## config.mk

```make
export PLATFORM = ihp-sg13g2
export DESIGN_NAME = mem_port_arbiter
export DESIGN_NICKNAME = d
export VERILOG_FILES = /design/src/rtl/mem_port_arbiter.sv
export SDC_FILE = /design/constraint.sdc
export NUM_CORES = 1
export LEC_CHECK = 0
export BUFFER_PORTS_ARGS = -buffer_cell sg13g2_buf_2
export CAP_MARGIN = 25
export CORE_MARGIN = 20
export CORE_UTILIZATION = 38
export DETAILED_ROUTE_END_ITERATION = 7
export PLACE_DENSITY = 0.7
export SLEW_MARGIN = 20
export SYNTH_ARGS = -nofsm -noshare
export SYNTH_HDL_FRONTEND = slang
export SYNTH_SLANG_ARGS = --single-unit
```

## constraint.sdc

```tcl
create_clock -name clk -period 1.8 [get_ports clk]
set_input_delay 0.36 -clock clk [delete_from_list [all_inputs] [get_ports clk]]
set_output_delay 0.36 -clock clk [all_outputs]
set_load 0.05 [all_outputs]
```

## src/rtl/mem_port_arbiter.sv

```systemverilog
// mem_port_arbiter
// Shares a single-port data memory between two requesters (0: pipeline MEM
// stage, 1: loader/debug/DMA) with round-robin fairness. Every access runs as
// a fixed IDLE -> SERVE -> ACK sequence, and addresses are range/alignment
// checked before they are allowed to reach the memory.
//
// Ports:
//   clk, rst                  clock, asynchronous active-low reset
//   rN_read/rN_write (N=0,1)  level request, held until rN_ack
//   rN_addr, rN_wdata         byte address and write data
//   rN_ack, rN_err            one-cycle completion pulse, rejected-access flag
//   rN_rdata                  read data, held until the next ack to N
//   mem_read/mem_write        memory strobes (high only in SERVE)
//   mem_address, mem_data     memory address and write data
//   mem_result                memory read data
//   busy                      high in SERVE and ACK
//   cnt0, cnt1                saturating per-requester ack counters
module mem_port_arbiter #(
  parameter logic [31:0] BASE_ADDR = 32'd1024,
  parameter int unsigned MEM_WORDS = 65536,
  parameter int unsigned CNT_W     = 16
) (
  input  logic             clk,
  input  logic             rst,
  input  logic             r0_read,
  input  logic             r0_write,
  input  logic [31:0]      r0_addr,
  input  logic [31:0]      r0_wdata,
  output logic             r0_ack,
  output logic             r0_err,
  output logic [31:0]      r0_rdata,
  input  logic             r1_read,
  input  logic             r1_write,
  input  logic [31:0]      r1_addr,
  input  logic [31:0]      r1_wdata,
  output logic             r1_ack,
  output logic             r1_err,
  output logic [31:0]      r1_rdata,
  output logic             mem_read,
  output logic             mem_write,
  output logic [31:0]      mem_address,
  output logic [31:0]      mem_data,
  input  logic [31:0]      mem_result,
  output logic             busy,
  output logic [CNT_W-1:0] cnt0,
  output logic [CNT_W-1:0] cnt1
);

  // Byte address of the last valid word; one extra bit so the sum cannot wrap.
  localparam logic [32:0] LAST_ADDR =
    {1'b0, BASE_ADDR} + 33'(4 * MEM_WORDS) - 33'd4;
  localparam logic [CNT_W-1:0] CNT_MAX = '1;

  typedef enum logic [1:0] {
    IDLE  = 2'd0,
    SERVE = 2'd1,
    ACK   = 2'd2
  } state_e;

  state_e             state_q;
  logic               last_grant_q;
  logic               id_q;
  logic               err_q;
  logic               write_q;
  logic               mem_read_q;
  logic               mem_write_q;
  logic [31:0]        mem_address_q;
  logic [31:0]        mem_data_q;
  logic               r0_ack_q, r1_ack_q;
  logic               r0_err_q, r1_err_q;
  logic [31:0]        r0_rdata_q, r1_rdata_q;
  logic [CNT_W-1:0]   cnt0_q, cnt1_q;

  // Arbitration and checking of the request that would be granted this cycle.
  logic               req0_d, req1_d;
  logic               gid_d;
  logic               sel_read_d, sel_write_d, sel_err_d;
  logic [31:0]        sel_addr_d, sel_wdata_d;

  // NOTE: every signal gets a value on every path through this block, so no
  // latch is inferred; an if without an else here would create one.
  always_comb begin
    req0_d = r0_read | r0_write;
    req1_d = r1_read | r1_write;
    // On a tie the requester that did not win last time goes first.
    if (req0_d && req1_d) gid_d = ~last_grant_q;
    else                  gid_d = req1_d;
    sel_read_d  = gid_d ? r1_read  : r0_read;
    sel_write_d = gid_d ? r1_write : r0_write;
    sel_addr_d  = gid_d ? r1_addr  : r0_addr;
    sel_wdata_d = gid_d ? r1_wdata : r0_wdata;
    sel_err_d   = (sel_read_d & sel_write_d)
                | (sel_addr_d[1:0] != 2'b00)
                | (sel_addr_d < BASE_ADDR)
                | ({1'b0, sel_addr_d} > LAST_ADDR);
  end

  // NOTE: state is updated with non-blocking assignments so every register
  // samples the values from before the edge, independent of statement order.
  always_ff @(posedge clk or negedge rst) begin
    if (!rst) begin
      state_q       <= IDLE;
      last_grant_q  <= 1'b1;
      id_q          <= 1'b0;
      err_q         <= 1'b0;
      write_q       <= 1'b0;
      mem_read_q    <= 1'b0;
      mem_write_q   <= 1'b0;
      mem_address_q <= '0;
      mem_data_q    <= '0;
      r0_ack_q      <= 1'b0;
      r1_ack_q      <= 1'b0;
      r0_err_q      <= 1'b0;
      r1_err_q      <= 1'b0;
      r0_rdata_q    <= '0;
      r1_rdata_q    <= '0;
      cnt0_q        <= '0;
      cnt1_q        <= '0;
    end else begin
      // Ack and err are single-cycle pulses.
      r0_ack_q <= 1'b0;
      r1_ack_q <= 1'b0;
      r0_err_q <= 1'b0;
      r1_err_q <= 1'b0;
      unique case (state_q)
        IDLE: begin
          if (req0_d || req1_d) begin
            state_q       <= SERVE;
            id_q          <= gid_d;
            last_grant_q  <= gid_d;
            err_q         <= sel_err_d;
            write_q       <= sel_write_d;
            // A rejected access never drives the memory pins.
            mem_read_q    <= ~sel_err_d & sel_read_d;
            mem_write_q   <= ~sel_err_d & sel_write_d;
            mem_address_q <= sel_err_d ? '0 : sel_addr_d;
            mem_data_q    <= (~sel_err_d & sel_write_d) ? sel_wdata_d : '0;
          end
        end
        SERVE: begin
          state_q       <= ACK;
          mem_read_q    <= 1'b0;
          mem_write_q   <= 1'b0;
          mem_address_q <= '0;
          mem_data_q    <= '0;
          // Reads capture the memory result; rejected accesses return zero;
          // good writes leave the held read data alone.
          if (err_q || !write_q) begin
            if (id_q) r1_rdata_q <= err_q ? '0 : mem_result;
            else      r0_rdata_q <= err_q ? '0 : mem_result;
          end
          if (id_q) begin
            r1_ack_q <= 1'b1;
            r1_err_q <= err_q;
          end else begin
            r0_ack_q <= 1'b1;
            r0_err_q <= err_q;
          end
        end
        ACK: begin
          state_q <= IDLE;
          if (id_q) begin
            if (cnt1_q != CNT_MAX) cnt1_q <= cnt1_q + 1'b1;
          end else begin
            if (cnt0_q != CNT_MAX) cnt0_q <= cnt0_q + 1'b1;
          end
        end
        default: state_q <= IDLE;
      endcase
    end
  end

  assign r0_ack      = r0_ack_q;
  assign r1_ack      = r1_ack_q;
  assign r0_err      = r0_err_q;
  assign r1_err      = r1_err_q;
  assign r0_rdata    = r0_rdata_q;
  assign r1_rdata    = r1_rdata_q;
  assign mem_read    = mem_read_q;
  assign mem_write   = mem_write_q;
  assign mem_address = mem_address_q;
  assign mem_data    = mem_data_q;
  assign busy        = (state_q != IDLE);
  assign cnt0        = cnt0_q;
  assign cnt1        = cnt1_q;

endmodule

```

Yosys cells after proc, flatten, opt, wreduce, memory -nomap -nowiden
Index checks and enable logic that the tools add are counted.

operators by class
  add/subtract/negate cells = 2
  order comparisons = 2
  equality and inequality tests = 5
  multiplexer cells = 26
  bitwise gates (word level) = 11
  reduce and logical (&&, ||, !) cells = 14

operator list
  kind                                                                                count
  32-bit 2-to-1 mux                                                                   7
  32-bit one-hot mux with 2 select lines                                              2
  16-bit by 1-bit adder with 16-bit output (second input constant)                    2
  32-bit by 19-bit greater-than comparator with 1-bit output (second input constant)  1
  32-bit by 11-bit less-than comparator with 1-bit output (second input constant)     1
  16-bit inequality test (second input constant)                                      2
  1-bit 2-to-1 mux                                                                    13
  3-bit AND reduction                                                                 4
  2-bit nonzero test                                                                  3
  1-bit OR                                                                            5
  1-bit one-hot mux with 2 select lines                                               2
  2-bit one-hot mux with 2 select lines                                               1
  2-bit AND reduction                                                                 2
  1-bit bitwise AND                                                                   3
  1-bit inverter                                                                      3
  2-bit by 1-bit == test with 1-bit output (second input constant)                    1
  2-bit == test (second input constant)                                               1
  2-bit zero test                                                                     1
  1-bit logical OR                                                                    2
  2-bit 2-to-1 mux                                                                    1
  2-bit inequality test (second input constant)                                       1
  1-bit logical AND                                                                   1
  1-bit zero test                                                                     1

word-level totals
  register bits after elaboration = 172
  input bits = 166
  logic and storage cells = 77

Logic depth before layout (Yosys ltp)
  depth in word-level cells = 13
  gate-level depth with buffers = 9
  gate-level depth less buffers = 5

Least setup slack after synthesis
Ideal clock, no wire load.

  path kind = input-to-reg
  start point = input port r1_read
  end point = register mem_data_q[27] (netlist: mem_data[27])
  arrival = 1.347 ns
  required time = 1.671 ns
  setup slack = 0.324 ns
  stages on the path = 9
  buffers on the path = 4
  path through = buf_4 or2_1 o21ai_1 buf_2 mux2_2 xnor2_1 buf_8 buf_8 o21ai_1

on the way
  longest elaborated chain between the ends = 13
  elaborated cells between the ends (all ways) = 22
  classes of those cells = 2 x order compare; 1 x eq/ne; 8 x mux; 7 x bitwise; 4 x reduce/logical

ends and longest elaborated chain
  element                                                                                           RTL line  source
  start, declared                                                                                   32        input logic r1_read,
  branches (longest 13 deep; another with 32-bit by 11-bit less-than comparator with 1-bit output)  n/a
  end signal, assigned                                                                              137       mem_data_q <= (~sel_err_d & sel_write_d) ? sel_wdata_d : '0;
  end, declared                                                                                     68        logic [31:0] mem_data_q;

Parallel ways; which one is timed is not known. The select of a mux whose other input is x is not followed.
A chain may end at the register's enable or synchronous reset.

Worst setup path after layout
  start point = register last_grant_q
  end point = register mem_data_q[21] (netlist: mem_data[21])

on the way
  longest elaborated chain between the ends = 12
  elaborated cells between the ends (all ways) = 18
  classes of those cells = 2 x order compare; 8 x mux; 7 x bitwise; 1 x reduce/logical

ends and longest elaborated chain
  element                                                                                          RTL line  source
  start, declared                                                                                  61        logic last_grant_q;
  start signal, assigned                                                                           130       last_grant_q <= gid_d;
  1-bit inverter (*)                                                                               86        if (req0_d && req1_d) gid_d = ~last_grant_q;
  1-bit 2-to-1 mux (*)                                                                             86
  branches (longest 7 deep; another with 32-bit by 11-bit less-than comparator with 1-bit output)  n/a
  32-bit 2-to-1 mux (*)                                                                            137
  32-bit 2-to-1 mux (*)                                                                            127       if (req0_d || req1_d) begin
  32-bit one-hot mux with 2 select lines (*)                                                       125       unique case (state_q)

Every way passes the cells marked *. The select of a mux whose other input is x is not followed.

==> summary.txt <==
Worst Path Required: 2.04 ns
mapped cell area: 13600 um^2
Placer Congestion: 0.6520
violated checks: fanout limit
Final setup viols: 0
Die Y-Extent: 229.2 um
Clock Tree Buf Depth: 3
RSZ-0062 raised after global routing: false
total negative slack: 0 ns
drt pass-1 iters: 4
CP Max Fanout: 8
Metal4 WL: 329 um
num rows: 49
Hold Path Class: in2reg
Syn Inst Count: 758
setup bufs post-CTS: 0
fin nets: 1343
Starting Density: 38.94%
IO Pins: 333
initial antenna violation count: 0
H-tree depth: 5
worst flop-to-flop path startpoint: last_grant_q$_DFFE_PN1P_
WP depth: 7
final WL: 34790 um
Worst R2R Setup Slack: 0.27 ns
Seq/Total Area, Yosys: 56.54%
YS warnings: 1
commonest non-fill, non-tap cell in the layout: buf_2
DRC Markers: 0
capturing point of the worst reg2reg path: mem_data[21]$_DFFE_PN0P_
num tapcells: 0
Resize count post-CTS: 0
Critical Path Start Type: register
syn avg cell area: 17.95 um^2
CTS root buffer: buf_8
final worst path period need: 1.526 ns
Max-slew headroom: 84.05%
Num Clock Sinks: 157
first-pass GRT wire length: 51400 um
WL Metal3: 18650 um
cells on worst reg2reg path: 7
Critical Path Most Common Cell: o21ai_1
Placeable Area: 34940 um^2
Yosys top cell area share: 56.54%
buffers and inverters on the worst path: 3
run status: complete, but fails checks
Reg clk slew, reported paths: 0.03 ns
Worst-Skew Late Latency: 0.38 ns
fmax: 0.6555 GHz
residual antenna-violating net count after detailed routing: 0
number of synthesized register bits: 157
Final Slew Violations: 0
die area: 52540 um^2
Cells after DPL: 1126
dpl hpwl: 28900 um
peak supply drop: 7.507 mV
Worst Setup EP: mem_data[21]$_DFFE_PN0P_
Yosys top cell by area: dfrbpq_1
Inserted Diodes: 0
CTS buffer count: 49
Pwr per Cell Area: 589.9 nW/um^2
period utilisation layout: 84.75%
Post-CTS Hold Buffers: 0
DR vias/cell: 5.691
Final Instance Area: 18440 um^2
crit path cell chain: o21ai_1 > buf_8 > mux2_2 > xnor2_1 > buf_4 > buf_1 > o21ai_1
max-fanout violation count: 1
count of final hold-check violations: 0
largest cells by area after synthesis: dfrbpq_1 (57%), o21ai_1 (7.9%), mux2_1 (7.2%), nand2_1 (7.1%), nand4_1 (3.2%)
share of cells above drive strength 1: 33.53%
DP Area: 16920 um^2
WL/cell: 29.54 um
critical path class: reg2reg
hold slack: 0.1774 ns
Yosys cell types: 29
Top Family by Delay on Critical Path: buffers and inverters
PortBufs: 317
vias in the first global route: 7286
WL Metal2: 15810 um
Horiz. Die Dim: 229.2 um
Synth-to-Final Area Change: 35.54%
grt total ovfl: 0
1st-iter DRT viols: 249
max cap viols: 0
CP arrival: 1.77 ns
slowest CP cell: dfrbpq_1
worst setup path startpoint: last_grant_q$_DFFE_PN1P_
TritonCTS clock tree: done
maximum number of pins on one net before global-route repair: 17
most frequent cells in the layout: buf_2 (334), dfrbpq_1 (157), nand2_1 (133), o21ai_1 (119), buf_1 (84)
Leak: 1165 nW
CP peak stage delay: 0.24 ns
final cell count without fillers: 1178
worst slew pin tran: 0.3999 ns
clk_skew: 0.02129 ns
via count: 6704
crit end category: register
gr usage total: 8.649%
## state kept, by name, indices dropped and copies added (netlist names), 2 cells and up
signal and count:
mem_address 17, r1_rdata 32, cnt1 16, mem_data 32, state_q 2, r0_rdata 32, cnt0 16
## cell type report
type,instances,area (um^2)
fill,1939,16500
timing repair buffer,428,3830
sequential,157,7691
inverter,8,43.55
multi-input combinational,518,5245
tie,15,108.9
clock inverter,3,16.33
clock buffer,49,1504
## worst register-to-register path, stage delays in order (launching register included)
cell,delay (ns)
dfrbpq_1,0.24
o21ai_1,0.21
buf_8,0.14
mux2_2,0.21
xnor2_1,0.15
buf_4,0.17
buf_1,0.18
o21ai_1,0.10
## worst min-delay path by stage
stage,start,end,slack (ns),cells after the start
final,mem_result[17],r0_rdata[17]$_DFFE_PN0P_,0.18,3
after global routing,mem_result[21],r0_rdata[21]$_DFFE_PN0P_,0.13,3
after CTS,mem_result[2],r1_rdata[2]$_DFFE_PN0P_,0.15,3
after detailed placement,r1_rdata[13]$_DFFE_PN0P_,r1_rdata[13]$_DFFE_PN0P_,0.28,2
after global placement,r0_rdata[12]$_DFFE_PN0P_,r0_rdata[12]$_DFFE_PN0P_,0.27,2
after floorplan,state_q[1]$_DFFE_PN0P_,state_q[1]$_DFFE_PN0P_,0.28,1
## synth_stat cells, drive strengths merged
cell    count
nor2b       5
a221oi      1
and3        1
nand4      40
and4        7
nand2     133
xnor2      23
or2         3
mux2       55
nor4       15
nor3        5
tielo       1
and2       10
buf        74
nand3      32
xor2        4
inv         8
a21oi      11
a22oi       1
o21ai     119
nand2b     39
dfrbpq    157
nor2       13
a21o        1
## power by group
group	switching, mW	internal (mW)
clock	1.15	2.64
sequential	0.141	5.00
combinational	1.20	0.751
total	2.49	8.39
## through the flow
stage / setup slack, ns / util (%) / power, mW
CTS: 0.2959 / 52.78 / 10.93
global placement: 0.1031 / 48.42 / 7.099
finish: 0.2744 / 52.78 / 10.88
detailed placement: 0.05518 / 48.42 / 7.128
floorplan: 0.3237 / - / 6.419
global route: 0.2008 / 52.78 / 11.28
## cell families (layout without fill, tap and decap cells)
family	count (synthesis)	after routing	share of synthesized area [%]
AO/OA/AOI/OAI	133	133	8.949
multiplexers	55	55	7.349
flip-flops	157	157	56.54
AND/OR/NAND/NOR	303	303	19.38
other	1	15	0.05335
XOR/XNOR	27	27	2.881
buffers and inverters	82	488	4.855
## layer usage
metal   share of wire, %  global-route usage, %  vias up
Metal5             0.017                      0        -
Metal4              0.95                0.03362        2
Metal3                54                  16.41       60
Metal2                45                  18.25     3087
Metal1                 -                      -     3555
Note: power is estimated with default switching activity, not from simulation.
